[src/rtl/out_set_wr_arb.sv]
// Two-requester round-robin write arbiter driving a register bank with
// programmable setup / strobe / hold timing; every output is registered.
module out_set_wr_arb #(
  parameter int DEPTH      = 1,
  parameter int SETUP_CYC  = 1,
  parameter int STROBE_CYC = 1,
  parameter int HOLD_CYC   = 1
) (
  input  logic       CLK,
  input  logic       CLEAR,
  input  logic       req_a,
  input  logic       req_b,
  input  logic [3:0] addr_a,
  input  logic [3:0] addr_b,
  input  logic [7:0] data_a,
  input  logic [7:0] data_b,
  output logic       ack_a,
  output logic       ack_b,
  output logic       err_a,
  output logic       err_b,
  output logic       write_data_strob,
  output logic [3:0] addr,
  output logic [7:0] data_out,
  output logic       WE,
  output logic       CS,
  output logic       busy
);

  localparam int MAX_AB  = (SETUP_CYC > STROBE_CYC) ? SETUP_CYC : STROBE_CYC;
  localparam int MAX_CYC = (MAX_AB > HOLD_CYC) ? MAX_AB : HOLD_CYC;
  localparam int CW      = (MAX_CYC > 1) ? $clog2(MAX_CYC) : 1;

  localparam logic [CW-1:0] SETUP_LD  = CW'(SETUP_CYC - 1);
  localparam logic [CW-1:0] STROBE_LD = CW'(STROBE_CYC - 1);
  localparam logic [CW-1:0] HOLD_LD   = CW'(HOLD_CYC - 1);
  localparam logic [CW-1:0] CNT_ONE   = CW'(1);
  localparam logic [4:0]    DEPTH_LIM = 5'(DEPTH);

  typedef enum logic [2:0] {IDLE, SETUP, STROBE, HOLD, DONE} state_t;

  state_t        state, next_state;
  logic [CW-1:0] cnt, next_cnt;
  logic          prio_a;
  logic          owner_b, next_owner_b;
  logic          bad_addr, next_bad;
  logic          grant, grant_b;
  logic [3:0]    sel_addr;
  logic [7:0]    sel_data;
  logic          timed;

  // Counter holds "cycles remaining minus one" in each timed state.
  always_comb begin
    next_state = state;
    next_cnt   = cnt;
    grant      = 1'b0;
    grant_b    = 1'b0;
    sel_addr   = addr_a;
    sel_data   = data_a;
    case (state)
      IDLE: begin
        if (req_a || req_b) begin
          grant    = 1'b1;
          grant_b  = req_b && (!req_a || !prio_a);
          sel_addr = grant_b ? addr_b : addr_a;
          sel_data = grant_b ? data_b : data_a;
          if ({1'b0, sel_addr} < DEPTH_LIM) begin
            next_state = SETUP;
            next_cnt   = SETUP_LD;
          end else begin
            next_state = DONE;
          end
        end
      end
      SETUP: begin
        if (cnt == '0) begin
          next_state = STROBE;
          next_cnt   = STROBE_LD;
        end else begin
          next_cnt = cnt - CNT_ONE;
        end
      end
      STROBE: begin
        if (cnt == '0) begin
          next_state = HOLD;
          next_cnt   = HOLD_LD;
        end else begin
          next_cnt = cnt - CNT_ONE;
        end
      end
      HOLD: begin
        if (cnt == '0) begin
          next_state = DONE;
          next_cnt   = '0;
        end else begin
          next_cnt = cnt - CNT_ONE;
        end
      end
      DONE:    next_state = IDLE;
      default: next_state = IDLE;
    endcase
    next_owner_b = grant ? grant_b : owner_b;
    next_bad     = grant ? (next_state == DONE) : bad_addr;
    timed        = (next_state == SETUP) || (next_state == STROBE) || (next_state == HOLD);
  end

  // Outputs are registered from the next-state decode so they line up with the state.
  always_ff @(posedge CLK) begin
    if (CLEAR) begin
      state            <= IDLE;
      cnt              <= '0;
      prio_a           <= 1'b1;
      owner_b          <= 1'b0;
      bad_addr         <= 1'b0;
      addr             <= '0;
      data_out         <= '0;
      CS               <= 1'b1;
      WE               <= 1'b1;
      write_data_strob <= 1'b0;
      busy             <= 1'b0;
      ack_a            <= 1'b0;
      ack_b            <= 1'b0;
      err_a            <= 1'b0;
      err_b            <= 1'b0;
    end else begin
      state    <= next_state;
      cnt      <= next_cnt;
      owner_b  <= next_owner_b;
      bad_addr <= next_bad;
      if (grant) begin
        prio_a   <= grant_b;
        addr     <= sel_addr;
        data_out <= sel_data;
      end
      CS               <= !timed;
      WE               <= !timed;
      write_data_strob <= (next_state == STROBE);
      busy             <= (next_state != IDLE);
      ack_a            <= (next_state == DONE) && !next_owner_b;
      ack_b            <= (next_state == DONE) && next_owner_b;
      err_a            <= (next_state == DONE) && !next_owner_b && next_bad;
      err_b            <= (next_state == DONE) && next_owner_b && next_bad;
    end
  end

endmodule

[config.mk]
export PLATFORM = asap7
export DESIGN_NAME = out_set_wr_arb
export DESIGN_NICKNAME = d
export VERILOG_FILES = /design/src/rtl/out_set_wr_arb.sv
export SDC_FILE = /design/constraint.sdc
export NUM_CORES = 1
export LEC_CHECK = 0
export BUFFER_PORTS_ARGS = -buffer_cell BUFx2_ASAP7_75t_R
export CAP_MARGIN = 20
export CELL_PAD_IN_SITES_DETAIL_PLACEMENT = 1
export CELL_PAD_IN_SITES_GLOBAL_PLACEMENT = 2
export CORE_MARGIN = 2.5
export CORE_UTILIZATION = 25
export CORNER = TC
export DETAILED_ROUTE_END_ITERATION = 10
export PLACE_DENSITY = 0.78
export SYNTH_ARGS = -nofsm -noshare
export SYNTH_HDL_FRONTEND = slang
export SYNTH_SLANG_ARGS = --single-unit
[constraint.sdc]
# times in ps, capacitances in fF
create_clock -name CLK -period 430 [get_ports CLK]
set_input_delay 86 -clock CLK [delete_from_list [all_inputs] [get_ports CLK]]
set_output_delay 86 -clock CLK [all_outputs]
set_load 5 [all_outputs]
; ---- After elaboration in Yosys (flattened, before gate mapping)
; Cells that the tools add are included.
[word_totals]
reg_bits = 26
latchBits = 0
mem_bits_rw = 0
rom_bits = 0
in_bits = 28
memories = 0
[op_classes]
add_sub_neg = 1
multipliers = 0
div_mod_pow = 0
n_lt_le_gt_ge = 1
eq_ne = 9
n_shift = 0
n_mux = 22
n_bitwise = 0
reduce_logical = 18
[ops]
columns = cell, count
row1 = 8-bit 2-to-1 mux, 3
row2 = 3-bit 2-to-1 mux, 5
row3 = "3-bit by 2-bit equality test with 1-bit output, second input constant", 4
row4 = 4-bit 2-to-1 mux, 3
row5 = 3-bit one-hot mux with 4 select lines, 1
row6 = 1-bit 2-to-1 mux, 9
row7 = "3-bit by 1-bit equality test with 1-bit output, second input constant", 2
row8 = 1-bit logical AND, 5
row9 = 1-bit zero test, 4
row10 = 1-bit logical OR, 4
row11 = "4-bit by 1-bit < comparator with 1-bit output, second input constant", 1
row12 = "2-bit inequality test, second input constant", 2
row13 = "3-bit equality test, second input constant", 1
row14 = 3-bit zero test, 1
row15 = 3-bit AND reduction, 1
row16 = 3-bit nonzero test, 1
row17 = 3-bit OR reduction, 1
row18 = 1-bit one-hot mux with 2 select lines, 1
row19 = 2-bit nonzero test, 1
row20 = "1-bit subtractor, second input constant", 1

; ---- Depth between registers and ports, before layout
; Gate-level depths: netlist of the first run.
[depth]
depth_word = 12
mapped_depth = 5

; ---- Worst setup path before layout of the first run
; Ideal clock, no wire load.
[synth_timing]
kind = input to register
startpoint = input port req_a
endpoint = register data_out[5]
arrival_ps = 205.0
path_slack_ps = 204.8
cell_stages = 5
n_path_buf = 1
path_cell_list = INVx1 -> OAI21x1 -> BUFx2 -> OA22x2 -> OA211x2
[synth_between]
elab_chain_cells = 6
elab_cells_between_ends = 9
cone_classes = mux (5) / reduce/logical (4)
[synth_rtl]
columns = element, line_no
row1 = from (decl), 11  ; input logic req_a,
row2 = 1-bit zero test, 63  ; grant_b = req_b && (!req_a || !prio_a);
row3 = 1-bit logical OR, 63
row4 = 1-bit logical AND, 63
row5 = 8-bit 2-to-1 mux, 65  ; sel_data = grant_b ? data_b : data_a;
row6 = 8-bit 2-to-1 mux, 61  ; if (req_a || req_b) begin
row7 = 8-bit 2-to-1 mux, 59  ; case (state)
row8 = to (signal assigned), 132  ; data_out <= sel_data;
row9 = to (decl), 23  ; output logic [7:0] data_out,
; Parallel ways exist; a longest one is shown, timed or not.
; A chain may end at the register's enable or synchronous reset.

; ---- Worst setup path in the final report of the first run
[layout_timing]
startpoint = register state[1]
endpoint = register data_out[7]
[layout_between]
elab_chain_cells = 2
elab_cells_between_ends = 3
cone_classes = mux (2) / reduce/logical (1)
[layout_rtl]
columns = element, line_no
row1 = from (decl), 41  ; state_t state, next_state;
row2 = from (signal assigned), 125  ; state <= next_state;
row3 = 3-bit zero test *, 59
row4 = 8-bit 2-to-1 mux / 1-bit 2-to-1 mux (equally long branches), 59
; Every way passes the cells marked *; elsewhere a longest branch is shown, timed or not.

==> metrics.cfg, run 1 <==
[outcome]
status=finished clean

[sta]
finalSetupViolations=0
slew_violations=0
max_freq_mhz=3680
worst_pin_slew_ps=104
rsz0062_at_grt=false
hold_slack_ps=62.1
fin_crit_ps=272
min_period_over_period_pct=63.2
max_slew_margin_pct=67.5
hold_viol=0
setup_tns_ps=0
finalClockSkew_ps=4.56

[detailed_routing]
first_pass_iters=4
m3_length_um=147
drt_iter0_drc=70
m4_length_um=93
avgViaCountPerCell=5.28
drt-m2-wl_um=159
wl_um=427
drc=0
antenna_left=0
vias=1236
wl_per_cell_um=1.82

[clock_network]
path_clk_slew_ps=41
cts_buffer_depth=2
cts-resized-gates=0
cts_root_buf=BUFx2
worstSkewPairLatency_ps=49
cts_tree=built
cts_buffers=3
htreeDepth=1
postCtsSetupRepairBufs=0
cts_hold_buf=0
cts.sinks=25

[setup_path]
cp.arrival_ps=310
startpoint=state[1]
startpoint_type=flop
end_kind=flop
slowest_stage=DFFHQNx1
r2r_setup_slack_ps=158
worstReg2RegStart=state[1]
crit_family=flip-flops
cp.depth=5
max_stage_delay_ps=80
r2r-end=data_out[7]
r2r_cells=5
critical_path.cell_chain=AND3x2 > OAI21x1 > BUFx3 > NAND2x1 > OA211x2
crit_type=flop to flop
required_ps=468
endpoint=data_out[7]
critPathBufInv=1
path_max_fanout=19

[floorplanning]
row_count=29
die-area_um2=175
start_util_pct=26.5
die_x_um=13.2
fp.coreArea_um2=63.8
die_y_um=13.2
ioPinCount=48

[global_route]
grt_pass1_wl_um=656
grt_util_all_layers_pct=2.95
gr-total-overflow=0
grt_max_degree=20
grt_pass1_vias=1242

[layout]
fillerInstances=393
syn2layout_area_growth_pct=28.5
final_net_count=205
drive_above_1_share_pct=52.8
finalNonFillerCells=234
diodes=0

[synthesis]
synthArstFlopShare_pct=0
synth.top_cell.area_share_pct=43.0
yosys_most_used_dff=DFFHQNx1
syn_nets=159
yosys-top-cells-count=28 x INVx1, 25 x DFFHQNx1, 18 x OA211x2
yosysMostFrequentCell=INVx1
ys_types=21
synth_seq_area_share_pct=43.0
yosys.area.top_type=DFFHQNx1
yosys-top-cells-area=DFFHQNx1 43%, OA211x2 12%, OA22x2 9.5%
syn_area_um2=16.9
ys_ff_latch=25
netlist_instances=131
avgSynthCellArea_um2=0.129
ys_warn_count=1

[pwr]
powerDensity_mw_per_mm2=7700
ir_drop_mv=1.22
p_leak_nw=17.4

[place]
dp.cells=230
hpwl_um=358
place.gp.congestion=0.506
placement.io_buffers=47

[job]
drv_cap=0

[min_path]
hold_path_class=input pin to flop

placed cells by master (no fill, tap or decap), types with 2 or more instances in the layout:
cell and n:
OA21x2 4, AOI21x1 2, OR2x2 4, AND3x1 2, OA211x2 18, DFFHQNx1 25
AO21x1 4, NAND2x1 15, BUFx2 51, OA22x2 11, INVx1 28, OAI21x1 3
AND2x2 2
area by class of cell:
class	count	area [µm²]	area share, %
Multi-Input combinational cell	71	7.76	35.6
Sequential cell	25	7.29	33.5
Timing Repair Buffer	48	3.51	16.1
Tap cell	58	1.69	7.77
Inverter	28	1.22	5.63
Clock buffer	4	0.292	1.34
per-stage QoR:
stage	utilization, %	total power [W]	cell area (µm²)	setup slack [ps]
floorplan	-	0.000129	16.9	205
global placement	33.6	0.000142	21.5	146
detailed placement	33.6	0.000142	21.5	144
CTS	34.1	0.000169	21.8	159
global route	34.1	0.000174	21.8	147
finish	34.1	0.000168	21.8	158
sequential cells by signal, summed over array words and instances, names as in the netlist:
name / flops
CS: 1
ack_a: 1
ack_b: 1
addr: 4
bad_addr: 1
busy: 1
data_out: 8
err_a: 1
err_b: 1
owner_b: 1
prio_a: 1
state: 3
write_data_strob: 1
worst min-delay path by stage:
stage              from       end  slack [ps]  cells after the start
6_report          CLEAR  state[0]          62                      3
5_1_grt           CLEAR  state[0]          62                      3
4_1_cts           CLEAR  state[0]          62                      3
3_5_place_dp   state[2]  state[0]          77                      3
3_3_place_gp    owner_b     ack_a          76                      3
2_1_floorplan  state[2]  state[0]          71                      3
metal layers:
metal | GRT usage, % | part of all wire [%]
M2 | 5.52 | 37
M3 | 4.36 | 34
M4 | 3.68 | 22
M5 | 1.32 | 6.3
M6 | 0 | 0
M7 | 0 | 0
worst reg2reg max path: stages, from the launching register on:
cell and delay [ps]:
DFFHQNx1 80, AND3x2 39, OAI21x1 41, BUFx3 55, NAND2x1 19, OA211x2 28
where the power goes:
part | switching (W) | internal (W) | total, W | leakage (nW)
combinational | 0.0000303 | 0.0000243 | 0.0000546 | 11.5
sequential | 0.00000476 | 0.0000789 | 0.0000837 | 5.63
clock | 0.0000197 | 0.00000953 | 0.0000292 | 0.273
total | 0.0000548 | 0.000113 | 0.000168 | 17.4
cell families (layout without fill, tap and decap cells):
kind of cell,Yosys count,after routing,share of synthesized area (%)
buffers and inverters,35,80,11.2
xor gates and xnor gates,1,1,0.947
and+or+nand+nor,28,28,15.1
AOI/OAI and AO/OA,42,42,29.8
DFF,25,25,43.0
Power figures use the tool's default switching activity.
==> run 2, diff against run 1 <==
--- a/config.mk
+++ b/config.mk
@@ -13,7 +13,7 @@
 export CORE_UTILIZATION = 25
 export CORNER = TC
 export DETAILED_ROUTE_END_ITERATION = 10
-export PLACE_DENSITY = 0.78
+export PLACE_DENSITY = 0.81
 export SYNTH_ARGS = -nofsm -noshare
 export SYNTH_HDL_FRONTEND = slang
 export SYNTH_SLANG_ARGS = --single-unit
==> constraint.sdc (replaced) <==
# times in ps, capacitances in fF
create_clock -name CLK -period 225 [get_ports CLK]
set_input_delay 45 -clock CLK [delete_from_list [all_inputs] [get_ports CLK]]
set_output_delay 45 -clock CLK [all_outputs]
set_load 5 [all_outputs]
==> metrics.cfg, run 2 (synthesis results as in run 1) <==
[detailed_routing]
m4_length_um=82
drt_iter0_drc=67
vias=1250
first_pass_iters=3
m3_length_um=147
wl_um=425
drc=0
antenna_left=0
wl_per_cell_um=1.77
avgViaCountPerCell=5.21
drt-m2-wl_um=165

[setup_path]
crit_type=flop to flop
required_ps=276
cp.arrival_ps=271
max_stage_delay_ps=66
end_kind=flop
critical_path.cell_chain=AND3x2 > OAI21x1 > BUFx6f > AO21x1 > OA211x2
path_max_fanout=22
startpoint_type=flop
slowest_stage=DFFHQNx1

[layout]
final_net_count=211
reg_top3=data_out x8, addr x4, state x3
diodes=0
finalNonFillerCells=240
largest_reg_flops=8
layout_common_cells=51 x BUFx2, 28 x INVx1, 25 x DFFHQNx1, 18 x OA211x2, 15 x NAND2x1
drive_above_1_share_pct=54.4
largest_register=data_out
syn2layout_area_growth_pct=31.9
final_common_cell=BUFx2

[global_route]
grt_pass1_wl_um=659
grt_max_degree=23
grt_util_all_layers_pct=2.92
gr-total-overflow=0
grt_pass1_vias=1281

[place]
place.gp.congestion=0.500
hpwl_um=347
place_ws_ps=7.99
placement.io_buffers=47
dp.cells=235

[min_path]
hold_path_class=input pin to flop

[clock_network]
cts-resized-gates=0
cts_buffers=3
path_clk_slew_ps=42
cts_buffer_depth=2
cts.sinks=25
cts_tree=built
cts_root_buf=BUFx2
htreeDepth=1
worstSkewPairLatency_ps=50

[pwr]
p_leak_nw=18.3
powerDensity_mw_per_mm2=14600
ir_drop_mv=2.60

[sta]
worst_pin_slew_ps=52.1
setup_tns_ps=0
finalClockSkew_ps=4.34
fin_crit_ps=220
max_slew_margin_pct=83.7
finalSetupViolations=0
slew_violations=0
hold_viol=0
layout_setup_ws_ps=4.68
min_period_over_period_pct=97.9
max_freq_mhz=4540

[floorplanning]
ioPinCount=48
row_count=29
die-area_um2=175
fp.coreArea_um2=63.8
start_util_pct=26.5
die_y_um=13.2
die_x_um=13.2

[job]
drv_cap=0

[outcome]
status=finished clean

## run 2: layout make-up
| class | instances | area (µm²) |
|---|---|---|
| inverters | 28 | 1.22 |
| repair buffers | 54 | 4.10 |
| clock buffers | 4 | 0.292 |
| multi-input cells | 71 | 7.76 |
| flip-flops and latches | 25 | 7.29 |
| fillers | 387 | 41.5 |
| well taps | 58 | 1.69 |
## run 2: repair_timing
item,CTS,global route
setup buffers,0,1
hold buffers,0,0
endpoints found under the setup margin,0,1
## run 2: final timing paths
| path | from | endpoint | slack [ps] | cells after the start |
|---|---|---|---|---|
| setup / recovery | state[2] | err_b | 5 | 5 |
| hold / removal | CLEAR | state[0] | 21 | 3 |
| setup reg to reg | state[2] | err_b | 5 | 5 |
| hold reg to reg | owner_b | ack_a | 75 | 3 |
## run 2: power breakdown
| part | leakage, nW | internal, W | switching (W) | total (W) |
|---|---|---|---|---|
| clock | 0.273 | 0.0000182 | 0.0000391 | 0.0000573 |
| combinational | 12.4 | 0.0000498 | 0.0000588 | 0.000109 |
| sequential | 5.63 | 0.000151 | 0.00000884 | 0.000160 |
## run 2: worst max-delay path: cells and delay by family (launching register included)
kind	cells	cell delay, ps
AOI/OAI and AO/OA	3	86
DFF	1	66
and+or+nand+nor	1	35
buffers and inverters	1	32
## run 2: routing by layer
metal	part of all wire [%]	GRT usage, %
M7	0	0
M4	19	3.34
M3	35	4.24
M5	6.6	1.43
M2	39	5.73
M6	0	0
## run 2: metrics by stage
step	hold WS, ps	cell area, µm²	utilization (%)	power, W
final	21.2	22.4	35.0	0.000326
after CTS	19.8	22.3	34.9	0.000329
after floorplan	56.2	16.9	-	0.000246
after global placement	73.9	22.0	34.4	0.000274
after global routing	18.3	22.4	35.0	0.000339
after detailed placement	75.9	22.0	34.4	0.000275
